[src/rtl/alu_issue.sv]
// Operand-issue stage in front of the NBBPU ALU: decodes instructions, reads the
// register file with writeback bypass, stalls on scoreboard hazards, and registers X/Y/opcode.
module alu_issue #(
    parameter int WIDTH    = 16,
    parameter bit ZERO_REG = 1'b1
) (
    input  logic             clock,
    input  logic             reset,
    input  logic             instr_valid,
    input  logic [15:0]      instr,
    output logic             instr_ready,
    output logic             alu_valid,
    input  logic             alu_ready,
    output logic [WIDTH-1:0] alu_X,
    output logic [WIDTH-1:0] alu_Y,
    output logic [3:0]       alu_opcode,
    output logic [3:0]       alu_z,
    input  logic             wb_en,
    input  logic [3:0]       wb_addr,
    input  logic [WIDTH-1:0] wb_data,
    output logic             illegal_op
);

    logic [WIDTH-1:0] regs [16];
    logic [15:0]      pending;
    logic [15:0]      pending_nxt;
    logic [15:0]      wb_hit;
    logic [15:0]      busy;
    logic [15:0]      r0_mask;
    logic [3:0]       op, x, y, z;
    logic [WIDTH-1:0] src_x, src_y;
    logic             legal, space, stall, accept, issue, wb_we;

    assign {op, x, y, z} = instr;
    assign legal   = ~op[3];
    assign r0_mask = ZERO_REG ? 16'h0001 : 16'h0000;
    assign wb_we   = wb_en && !(ZERO_REG && wb_addr == 4'd0);

    always_comb begin
        wb_hit = '0;
        if (wb_en) wb_hit[wb_addr] = 1'b1;
    end

    // A same-cycle writeback retires the hazard, so the reader can go with the bypassed value.
    assign busy = pending & ~wb_hit & ~r0_mask;

    always_comb begin
        src_x = (wb_en && wb_addr == x) ? wb_data : regs[x];
        src_y = (wb_en && wb_addr == y) ? wb_data : regs[y];
        if (ZERO_REG && x == 4'd0) src_x = '0;
        if (ZERO_REG && y == 4'd0) src_y = '0;
    end

    assign space       = ~alu_valid | alu_ready;
    assign stall       = legal && (busy[x] || busy[y] || busy[z]);
    assign instr_ready = reset && space && !stall;
    assign accept      = instr_valid && instr_ready;
    assign issue       = accept && legal;

    // Set after clear: a new producer of z outranks the retiring one.
    always_comb begin
        pending_nxt = pending;
        if (wb_we) pending_nxt[wb_addr] = 1'b0;
        if (issue && !(ZERO_REG && z == 4'd0)) pending_nxt[z] = 1'b1;
    end

    always_ff @(posedge clock or negedge reset) begin
        if (!reset) begin
            for (int i = 0; i < 16; i++) regs[i] <= '0;
            pending <= '0;
        end else begin
            if (wb_we) regs[wb_addr] <= wb_data;
            pending <= pending_nxt;
        end
    end

    always_ff @(posedge clock or negedge reset) begin
        if (!reset) begin
            alu_valid  <= 1'b0;
            alu_X      <= '0;
            alu_Y      <= '0;
            alu_opcode <= '0;
            alu_z      <= '0;
            illegal_op <= 1'b0;
        end else begin
            if (issue) begin
                alu_valid  <= 1'b1;
                alu_X      <= src_x;
                alu_Y      <= src_y;
                alu_opcode <= op;
                alu_z      <= z;
            end else if (alu_ready) begin
                alu_valid  <= 1'b0;
            end
            if (accept && !legal) illegal_op <= 1'b1;
        end
    end

endmodule

[config.mk]
export PLATFORM = asap7
export DESIGN_NAME = alu_issue
export DESIGN_NICKNAME = d
export VERILOG_FILES = /design/src/rtl/alu_issue.sv
export SDC_FILE = /design/constraint.sdc
export NUM_CORES = 1
export LEC_CHECK = 0
export CAP_MARGIN = 10
export CORE_MARGIN = 1.2
export CORE_UTILIZATION = 35
export CORNER = TC
export DETAILED_ROUTE_END_ITERATION = 7
export DONT_BUFFER_PORTS = 1
export GPL_TIMING_DRIVEN = 0
export PLACE_DENSITY = 0.62
export SLEW_MARGIN = 20
export SYNTH_ARGS = -nofsm -noshare
export SYNTH_HDL_FRONTEND = slang
export SYNTH_SLANG_ARGS = --single-unit
[constraint.sdc]
# times in ps, capacitances in fF
create_clock -name clock -period 560 [get_ports clock]
set_input_delay 112 -clock clock [delete_from_list [all_inputs] [get_ports clock]]
set_output_delay 112 -clock clock [all_outputs]
set_load 5 [all_outputs]
==> results of run 1 <==
metal layers:
layer | part of all wire | track usage
M5 | 0.046 | 0.0308
M4 | 0.16 | 0.0442
M3 | 0.47 | 0.231
M2 | 0.32 | 0.260
M6 | 0.0016 | 0.00172
M7 | 0.00097 | 0.00132
power by group through the flow:
stage	Sequential (W)	Clock (W)	Combinational, W
after detailed placement	0.000888	0	0.000694
after CTS	0.000877	0.000500	0.000697
after global placement	0.000888	0	0.000674
after global routing	0.000885	0.000519	0.000734
final	0.000878	0.000499	0.000708
after floorplan	0.000872	0	0.000598
cells by family after synthesis:
family,Yosys count,share of synthesized area
and+or+nand+nor,741,0.239
AOI/OAI and AO/OA,671,0.259
buffers and inverters,406,0.0873
DFF,297,0.409
xor gates and xnor gates,9,0.00524
other,1,0.000159
worst max-delay path, cell delays in order:
cell and delay [ps]:
BUFx6f_ASAP7_75t_R 17, INVx3_ASAP7_75t_R 14, OR5x1_ASAP7_75t_R 50, BUFx2_ASAP7_75t_R 35
AND3x1_ASAP7_75t_R 23, OR5x1_ASAP7_75t_R 46, AND3x1_ASAP7_75t_R 18, AO222x2_ASAP7_75t_R 65
AOI21x1_ASAP7_75t_R 41
cells in the final DEF, fill, tap and decap left out, types with 16 or more instances in the layout:
cell and count:
AND3x1_ASAP7_75t_R 39, OA21x2_ASAP7_75t_R 181, AND2x2_ASAP7_75t_R 76, BUFx2_ASAP7_75t_R 187, NAND2x1_ASAP7_75t_R 306, INVx1_ASAP7_75t_R 208
AO21x1_ASAP7_75t_R 198, NOR2x1_ASAP7_75t_R 118, DFFASRHQNx1_ASAP7_75t_R 297, OR3x1_ASAP7_75t_R 151, BUFx16f_ASAP7_75t_R 16, OA211x2_ASAP7_75t_R 214
TIEHIx1_ASAP7_75t_R 297, AO221x1_ASAP7_75t_R 32, AO32x1_ASAP7_75t_R 21
synthesized netlist by cell type, drive strengths merged, types with 3 or more instances:
cell / count
NAND2: 307
DFFASRHQN: 297
AO221: 32
AND4: 14
OAI21: 3
AOI22: 3
AND5: 7
INV: 211
OAI22: 11
AND3: 39
AO32: 21
XNOR2: 5
XOR2: 4
OR2: 9
OR5: 7
OR4: 11
BUF: 195
OA21: 181
AND2: 76
OA211: 214
AOI21: 3
NOR2: 118
AO21: 198
OR3: 151
metrics by stage:
step,setup slack (ps),hold slack [ps]
2_1_floorplan,38.3,56.8
3_3_place_gp,-5.33,59.4
3_5_place_dp,-6.05,60.1
4_1_cts,5.27,18.9
5_1_grt,13.7,17.5
6_report,20.4,17.3
how the worst max path moves through the flow:
stage	slack, ps	startpoint	cells after the start	to
global route	14	wb_addr[1]	9	instr_ready
CTS	5	wb_addr[1]	10	instr_ready
global placement	-5	wb_addr[1]	9	instr_ready
floorplan	38	instr[0]	9	instr_ready
detailed placement	-6	wb_addr[1]	9	instr_ready
finish	20	wb_addr[1]	9	instr_ready
registers in the layout (all words and copies together) (netlist names):
name and flops:
alu_X 16, alu_Y 16, alu_opcode 4, alu_valid 1
alu_z 4, illegal_op 1, pending 15, regs 240
cell type report:
cell class | count | share of cell area
plain buffers | 194 | 0.0481
clock buffers | 28 | 0.0234
clock inverters | 4 | 0.00110
inverters | 211 | 0.0304
multi-input cells | 1421 | 0.455
flip-flops and latches | 297 | 0.369
well taps | 258 | 0.0246
tie cells | 297 | 0.0425
repair buffers | 5 | 0.00602
timing repair:
item,4_1_cts,5_1_grt
endpoints found under the setup margin,1,1
setup buffers,1,0
pin swaps,1,1
gates resized for setup,1,0
==> metrics.yaml, run 1 <==
run_status:
  run_status: "complete, no violations"
sta:
  layout_min_cycle_time_ps: 540
  fmax_mhz: 1850
  final_max_slew_viol_count: 0
  post-route-period-util: 0.964
  setup-tns-final_ps: 0
  post_route_skew_ps: 9.38
  relative_slew_slack: 0.198
  worst-slew-pin-transition_ps: 257
  final_setup_violation_count: 0
  final_hold_viol_count: 0
  rsz0062_at_grt: "no"
grt:
  vias_in_the_first_global_route: 19500
  grt_overflow: 0
  grt_start_max_net_pins: 165
  global_route.usage.total: 0.116
  grt_pass1_wl_mm: 13.0
final_layout:
  fin_nets: 2487
  register_area_um2: 113
  finalNonFillerCells: 2715
  layout-area-overhead-vs-synth_pct: 10.8
  n_fill_cell: 3867
  diodes: 0
  fin_util: 0.393
  proportion_of_layout_cells_with_a_drive_suffix_above_1: 0.297
  multiInputGateArea_um2: 139
  final_design_area_no_fill_um2: 305
synthesis:
  yosys-top-cells-area: "DFFASRHQNx1_ASAP7_75t_R, NAND2x1_ASAP7_75t_R, OA211x2_ASAP7_75t_R, OA21x2_ASAP7_75t_R, AO21x1_ASAP7_75t_R"
  synth_largest_area_cell: "DFFASRHQNx1_ASAP7_75t_R"
  async_flop_share: 1.00
  postSynthCellCount: 2125
  yosysSeqAreaShare: 0.409
  synth.yosys.warnings: 1
  area_fraction_of_the_dominant_cell_type_after_synthesis: 0.409
  synthFlopType: "DFFASRHQNx1_ASAP7_75t_R"
  synth_seq_cells: 297
  yosys.cell_types.count: 37
  synth_area_per_cell_um2: 0.130
  synth.cell_area_um2: 276
die:
  die_w_um: 30.5
  rows: 103
  die_footprint_um2: 928
  design.portCount: 84
  placeableCoreArea_um2: 778
  die_y_um: 30.5
  initial_core_util: 0.354
power_and_ir_drop:
  power.internal_w: 0.00136
  p_leak_nw: 205
  power_frac_seq: 0.421
  power_density_mw_per_mm2: 6830
  ir_drop_uv: 2450
  power.share.switching: 0.345
  relative_contribution_of_the_clock_network_to_total_power: 0.239
  power.combinational.fraction: 0.340
  total_power_w: 0.00208
  power.net_switching_w: 0.000720
routing:
  drt_wl_total_mm: 9.28
  ant_nets: 0
  m2Wirelength_mm: 2.99
  detailroute.via_count: 23200
  vias_per_cell: 8.55
  drt_iter0_drc: 659
  drt-wirelength-per-cell_um: 3.42
  drc_errors: 0
  wl_m4_mm: 1.48
  drtPass1Iterations: 4
  m3RoutedLength_mm: 4.35
clock_tree:
  clock_tree.htree_level_count: 1
  holdBufCountCts: 0
  insertion_delay_of_the_later_clocked_pin_in_the_worst_skew_pair_ps: 92
  clk_pin_slew_worst_paths_ps: 19
  cts_inserted_buffers: 19
  clockBufferDepth: 3
  cts_tree: "built"
  clockRootBuffer: "BUFx8_ASAP7_75t_R"
  cts_sinks: 297
flow_run:
  max-cap-violations: 0
critical_path:
  regToRegSetupSlack_ps: 149
  worst-setup-path-type: "in2out"
  critical_path_required_ps: 448
  critical_path.max_fanout: 14
  reg2reg_to: "alu_Y[4]"
  end_kind: "primary output"
  ff2ff_path_depth: 10
  crit-reg2reg-launch: "pending[15]"
  crit_path_arrival_time_ps: 428
  critPathLaunchType: "primary input"
place:
  gp_congestion: 0.659
  dp.final_hpwl_mm: 6.92
  post_dp_cell_area_um2: 297
  place.port_buffers: 0
  place.detailed.instances: 2681
min_path:
  hp_class: "in2async"
Power figures use the tool's default switching activity.
==> inputs of run 2 (changes only) <==
--- a/config.mk
+++ b/config.mk
@@ -9,10 +9,12 @@
 export CORE_MARGIN = 1.2
 export CORE_UTILIZATION = 35
 export CORNER = TC
+export CTS_CLUSTER_DIAMETER = 20
 export DETAILED_ROUTE_END_ITERATION = 7
 export DONT_BUFFER_PORTS = 1
 export GPL_TIMING_DRIVEN = 0
 export PLACE_DENSITY = 0.62
+export SETUP_SLACK_MARGIN = 30.0
 export SLEW_MARGIN = 20
 export SYNTH_ARGS = -nofsm -noshare
 export SYNTH_HDL_FRONTEND = slang
==> run 2 against run 1 <==
Compared with the run above: sequential share of layout area shrank 0.084 points; setup slack gained 20 ps; combinational power barely moved; via count decreased by 0.12%; flip-flop and latch count unchanged; total power hardly changed; final area increased by 0.23%; sequential power hardly changed; highest routed layer unchanged.
==> metrics.yaml, run 2 (same netlist as run 1, synthesis figures left out) <==
critical_path:
  critPathLaunchType: "primary input"
  critical_path_required_ps: 448  # about the same
  critical-path-max-stage-delay_ps: 63  # -2 ps
  crit_path_arrival_time_ps: 407  # -21 ps
  critical-path-slowest-cell: "AND5x2_ASAP7_75t_R"
  critical_path.max_fanout: 10  # -4
  crit_path_cell_trace: "BUFx6f, BUFx2, AND5x2, OA33x2, AOI21x1, OR3x1, AO222x2, BUFx6f, AOI21x1"
  worst-setup-path-type: "in2out"
  end_kind: "primary output"
grt:
  vias_in_the_first_global_route: 19600  # +0.056%
  grt_pass1_wl_mm: 13.0  # about the same
  grt_start_max_net_pins: 165  # unchanged
  grt_overflow: 0  # unchanged
  global_route.usage.total: 0.116  # about the same
clock_tree:
  holdBufCountCts: 0  # unchanged
  clockRootBuffer: "BUFx8_ASAP7_75t_R"
  cts_tree: "built"
  insertion_delay_of_the_later_clocked_pin_in_the_worst_skew_pair_ps: 93  # about the same
  clock_tree.htree_level_count: 1  # unchanged
  clk_pin_slew_worst_paths_ps: 18  # about the same
  clockBufferDepth: 3  # unchanged
  cts_inserted_buffers: 19  # unchanged
  cts_sinks: 297  # unchanged
place:
  place.detailed.instances: 2681  # unchanged
  place.port_buffers: 0  # unchanged
  gp_congestion: 0.659  # unchanged
  post_dp_cell_area_um2: 297  # unchanged
  dp.final_hpwl_mm: 6.92  # unchanged
routing:
  drtPass1Iterations: 4  # unchanged
  drt_wl_total_mm: 9.28  # about the same
  drt_iter0_drc: 669  # +1.5%
  vias_per_cell: 8.52  # -0.30%
  drc_errors: 0  # unchanged
  drt-wirelength-per-cell_um: 3.41  # -0.14%
  ant_nets: 0  # unchanged
  detailroute.via_count: 23200  # -0.12%
sta:
  worst-slew-pin-transition_ps: 229  # -27.7 ps
  final_setup_violation_count: 0  # unchanged
  final_max_slew_viol_count: 0  # unchanged
  final_hold_viol_count: 0  # unchanged
  post-route-period-util: 0.927  # -0.0366
  layout_min_cycle_time_ps: 519  # -20.5 ps
  fin_hold_ws_ps: 17.6  # +0.240 ps
  rsz0062_at_grt: "no"
  post_route_skew_ps: 9.03  # -0.346 ps
  setup-tns-final_ps: 0  # unchanged
  fmax_mhz: 1930  # +3.9%
  relative_slew_slack: 0.285  # +0.0867
final_layout:
  largest-register: "regs"
  largest_reg_flops: 240  # unchanged
  diodes: 0  # unchanged
  proportion_of_layout_cells_with_a_drive_suffix_above_1: 0.299  # +0.00143
  layout_common_cells: "NAND2x1_ASAP7_75t_R, DFFASRHQNx1_ASAP7_75t_R, TIEHIx1_ASAP7_75t_R"
  final_design_area_no_fill_um2: 306  # +0.23%
  fin_nets: 2492  # +0.20%
  final_common_cell: "NAND2x1_ASAP7_75t_R"
  finalNonFillerCells: 2720  # +0.18%
  layout-area-overhead-vs-synth_pct: 11.1
  biggestRegsByFlops: "regs (240), alu_X (16), alu_Y (16)"
run_status:
  run_status: "complete, no violations"
power_and_ir_drop:
  p_leak_nw: 207  # +0.75%
  power_density_mw_per_mm2: 6820  # -0.15%
  ir_drop_uv: 2460  # +0.37%
min_path:
  hp_class: "in2async"
die:
  placeableCoreArea_um2: 778  # unchanged
  die_footprint_um2: 928  # unchanged
  rows: 103  # unchanged
  die_y_um: 30.5  # unchanged
  initial_core_util: 0.354  # unchanged
  design.portCount: 84  # unchanged
  die_w_um: 30.5  # unchanged
flow_run:
  max-cap-violations: 0  # unchanged
[run 2: cell count changes in the layout (fill, tap and decap cells not counted), sizes merged]
cell,before,now
BUF,227,232
[run 2: repair_timing]
| action | CTS | global route |
|---|---|---|
| endpoints found under the setup margin | 1 | 1 |
| endpoints found under the hold margin | 0 | 0 |
| resized for setup | 6 | 5 |
| setup buffers | 3 | 2 |
| pin swaps | 4 | 2 |
[run 2: final timing paths]
| check | slack (ps) | to | cells after the start | start |
|---|---|---|---|---|
| max in group asynchronous | 353 | alu_Y[14] | 3 | reset |
| setup reg to reg | 157 | alu_Y[4] | 11 | pending[12] |
| hold / removal | 18 | regs[63] | 1 | reset |
| min in group clock | 25 | regs[129] | 1 | wb_data[1] |
| setup / recovery | 41 | instr_ready | 9 | wb_addr[1] |
| hold reg to reg | 60 | alu_opcode[3] | 1 | alu_opcode[3] |
[run 2: cell type report]
type / instances / area, um2
plain buffers: 195 / 15.0
clock buffers: 28 / 7.14
clock inverters: 4 / 0.335
fillers: 3863 / 472
inverters: 211 / 9.30
multi-input cells: 1421 / 139
flip-flops and latches: 297 / 113
well taps: 258 / 7.52
tie cells: 297 / 13.0
repair buffers: 9 / 2.19
[run 2: power by group]
group          leakage (nW)  internal [W]  switching (W)
logic                   142      0.000343       0.000367
clock network          11.4      0.000268       0.000231
registers              53.7      0.000755       0.000122
[run 2: critical path, delay by kind of cell]
family | cells | cell delay [ps]
simple gates | 2 | 94
compound gates | 4 | 120
buf+inv | 3 | 75
[run 2: per-stage QoR]
| step | util | total power [W] | worst slack [ps] |
|---|---|---|---|
| floorplan | - | 0.00147 | 38.3 |
| global placement | 0.380 | 0.00156 | -5.33 |
| detailed placement | 0.382 | 0.00158 | -6.05 |
| CTS | 0.392 | 0.00208 | 35.2 |
| global route | 0.394 | 0.00214 | 36.0 |
| finish | 0.394 | 0.00209 | 40.9 |
[run 2: layer usage]
metal / wire, um / GRT usage / part of all wire / vias up
M4: 1500 / 0.0442 / 0.16 / 364
M3: 4360 / 0.231 / 0.47 / 2419
M2: 2950 / 0.260 / 0.32 / 12700
M6: 35 / 0.00172 / 0.0038 / 6
M1: - / - / - / 7631
M5: 426 / 0.0308 / 0.046 / 22
M7: 8 / 0.00132 / 0.00086 / -
==> inputs of run 3 (changes only) <==
--- a/config.mk
+++ b/config.mk
@@ -7,13 +7,13 @@
 export LEC_CHECK = 0
 export CAP_MARGIN = 10
 export CORE_MARGIN = 1.2
-export CORE_UTILIZATION = 35
+export CORE_UTILIZATION = 56
 export CORNER = TC
 export CTS_CLUSTER_DIAMETER = 20
 export DETAILED_ROUTE_END_ITERATION = 7
 export DONT_BUFFER_PORTS = 1
 export GPL_TIMING_DRIVEN = 0
-export PLACE_DENSITY = 0.62
+export PLACE_DENSITY = 0.85
 export SETUP_SLACK_MARGIN = 30.0
 export SLEW_MARGIN = 20
 export SYNTH_ARGS = -nofsm -noshare
==> run 3 against run 2 <==
Compared with the run above: the flow now finishes with violations (max-slew violations); fmax down 1.1%; final area shrank 1.4%; core utilization up 23 points; largest power group unchanged.
==> metrics.yaml, run 3 (same netlist as run 1, synthesis figures left out) <==
sta:
  fmax_mhz: 1910  # -1.1%
  post-route-period-util: 0.937  # +0.00997
  relative_slew_slack: -0.214  # -0.499
  final_max_slew_viol_count: 119  # +119
  layout_min_cycle_time_ps: 525  # +5.58 ps
  setup_slack_ps: 35.3  # -5.58 ps
  final_setup_violation_count: 0  # unchanged
  final_hold_viol_count: 0  # unchanged
  worst-slew-pin-transition_ps: 389  # +160 ps
  fin_hold_ws_ps: 11.9  # -5.66 ps
  rsz0062_at_grt: "no"
  post_route_skew_ps: 10.4  # +1.39 ps
critical_path:
  crit_path_cell_trace: "BUFx6f, INVx3, OR5x1, BUFx6f, AND3x1, OR5x1, AND3x1, AO222x2, BUFx6f, AOI21x1"
  end_kind: "primary output"
  critical-path-slowest-cell: "AO222x2_ASAP7_75t_R"
  crit_path_arrival_time_ps: 413  # +6 ps
  regToRegSetupSlack_ps: 152  # -5 ps
  critical_path_required_ps: 448  # about the same
  worst-setup-path-type: "in2out"
  critical-path-max-stage-delay_ps: 51  # -12 ps
  path_delay_family: "simple AND/OR/NAND/NOR gates"
  crit_top_cell: "BUFx6f_ASAP7_75t_R"
  critical_path.max_fanout: 10  # unchanged
  critPathLaunchType: "primary input"
  crit_buf_inv: 4  # +1
clock_tree:
  insertion_delay_of_the_later_clocked_pin_in_the_worst_skew_pair_ps: 93  # about the same
  cts_sinks: 297  # unchanged
  clk_pin_slew_worst_paths_ps: 15  # -3 ps
  clockBufferDepth: 3  # unchanged
  cts_tree: "built"
  clockRootBuffer: "BUFx8_ASAP7_75t_R"
  cts_inserted_buffers: 18  # -1
  clock_tree.htree_level_count: 1  # unchanged
die:
  die_footprint_um2: 604  # -35%
  design.portCount: 84  # unchanged
  placeableCoreArea_um2: 483  # -38%
  rows: 81  # -21%
  die_w_um: 24.6  # -19%
  initial_core_util: 0.570  # +0.216
  die_y_um: 24.6  # -19%
power_and_ir_drop:
  power_density_mw_per_mm2: 6780  # -0.48%
  ir_drop_uv: 6800  # +180%
  p_leak_nw: 204  # -1.2%
  total_power_w: 0.00205  # -1.8%
routing:
  vias_per_cell: 8.80  # +3.2%
  detailroute.via_count: 23100  # -0.47%
  drt_iter0_drc: 797  # +19%
  m3RoutedLength_mm: 3.94  # -9.6%
  wl_m4_mm: 1.80  # +20%
  ant_nets: 0  # unchanged
  drc_errors: 0  # unchanged
  drtPass1Iterations: 4  # unchanged
  m2Wirelength_mm: 2.21  # -25%
  drt_wl_total_mm: 8.43  # -9.2%
  drt-wirelength-per-cell_um: 3.21  # -5.8%
place:
  dp.final_hpwl_mm: 6.24  # -9.9%
  place.port_buffers: 0  # unchanged
  placement.setup.worst_slack_ps: -4.85  # +1.20 ps
  gp_congestion: 0.667  # +1.1%
  place.detailed.instances: 2583  # -3.7%
grt:
  grt_start_max_net_pins: 297  # +80%
  grt_overflow: 0  # unchanged
  global_route.usage.total: 0.160  # +0.0441
  vias_in_the_first_global_route: 19600  # +0.14%
  grt_pass1_wl_mm: 12.0  # -7.2%
final_layout:
  biggestRegsByFlops: "regs (240), alu_X (16), alu_Y (16)"
  final_common_cell: "NAND2x1_ASAP7_75t_R"
  diodes: 0  # unchanged
  layout_common_cells: "NAND2x1_ASAP7_75t_R, DFFASRHQNx1_ASAP7_75t_R, TIEHIx1_ASAP7_75t_R"
  fin_util: 0.625  # +0.232
  fin_nets: 2492  # unchanged
  largest_reg_flops: 240  # unchanged
  finalNonFillerCells: 2623  # -3.6%
  layout-area-overhead-vs-synth_pct: 9.57
  proportion_of_layout_cells_with_a_drive_suffix_above_1: 0.298  # about the same
  largest-register: "regs"
run_status:
  run_status: "finished, violations left"
  failed_checks: "max-slew violations"
flow_run:
  max-cap-violations: 0  # unchanged
min_path:
  hp_class: "in2async"
## run 3: cell type report
class / instances / area [um2]
buffer: 195 / 15.0
clock buffer: 25 / 6.33
clock inverter: 5 / 0.423
fill: 2414 / 181
inverter: 211 / 9.29
multi-input combinational: 1421 / 139
sequential: 297 / 113
tap: 162 / 4.72
tie: 297 / 13.0
timing repair buffer: 10 / 1.55
## run 3: worst register-to-register path, stage delays in order (launching register included)
cell	delay [ps]
DFFASRHQNx1_ASAP7_75t_R	73
NAND2x1_ASAP7_75t_R	14
OA211x2_ASAP7_75t_R	37
OA22x2_ASAP7_75t_R	26
OA211x2_ASAP7_75t_R	35
OR3x1_ASAP7_75t_R	31
AO222x2_ASAP7_75t_R	52
BUFx3_ASAP7_75t_R	25
NOR2x1_ASAP7_75t_R	16
BUFx6f_ASAP7_75t_R	27
BUFx6f_ASAP7_75t_R	24
OA21x2_ASAP7_75t_R	27
## run 3: power by group
group	internal [W]	total, W	switching [W]	leakage (nW)
logic	0.000341	0.000706	0.000364	141
clock network	0.000238	0.000464	0.000225	10.2
registers	0.000756	0.000878	0.000122	53.7
## run 3: worst paths after layout
check	endpoint	depth (start not counted)	startpoint
hold / removal	alu_z[0]	1	reset
max in group asynchronous	regs[57]	2	reset
min in group clock	regs[194]	1	wb_data[2]
setup reg to reg	alu_X[6]	11	pending[15]
hold reg to reg	alu_opcode[3]	1	alu_opcode[3]
setup / recovery	instr_ready	10	wb_addr[1]
## run 3: per-layer routing
layer  track usage  part of all wire
M7        0.000184                 0
M6         0.00171            0.0057
M5          0.0487             0.052
M4          0.0776              0.21
M3           0.318              0.47
M2           0.343              0.26
## run 3: repair_timing
item / in CTS / in global routing
cloned: 0 / 0
endpoints found under the setup margin: 1 / 1
gates resized for setup: 6 / 3
setup buffers: 2 / 4
hold buffers: 1 / 1
endpoints found under the hold margin: 3 / 29
pin swaps: 3 / 4
## run 3: stage by stage
step	setup TNS, ps	instance area (um2)
after global routing	0	302
after CTS	0	301
after global placement	-4.22	293
final	0	302
after floorplan	0	288
after detailed placement	-4.85	293
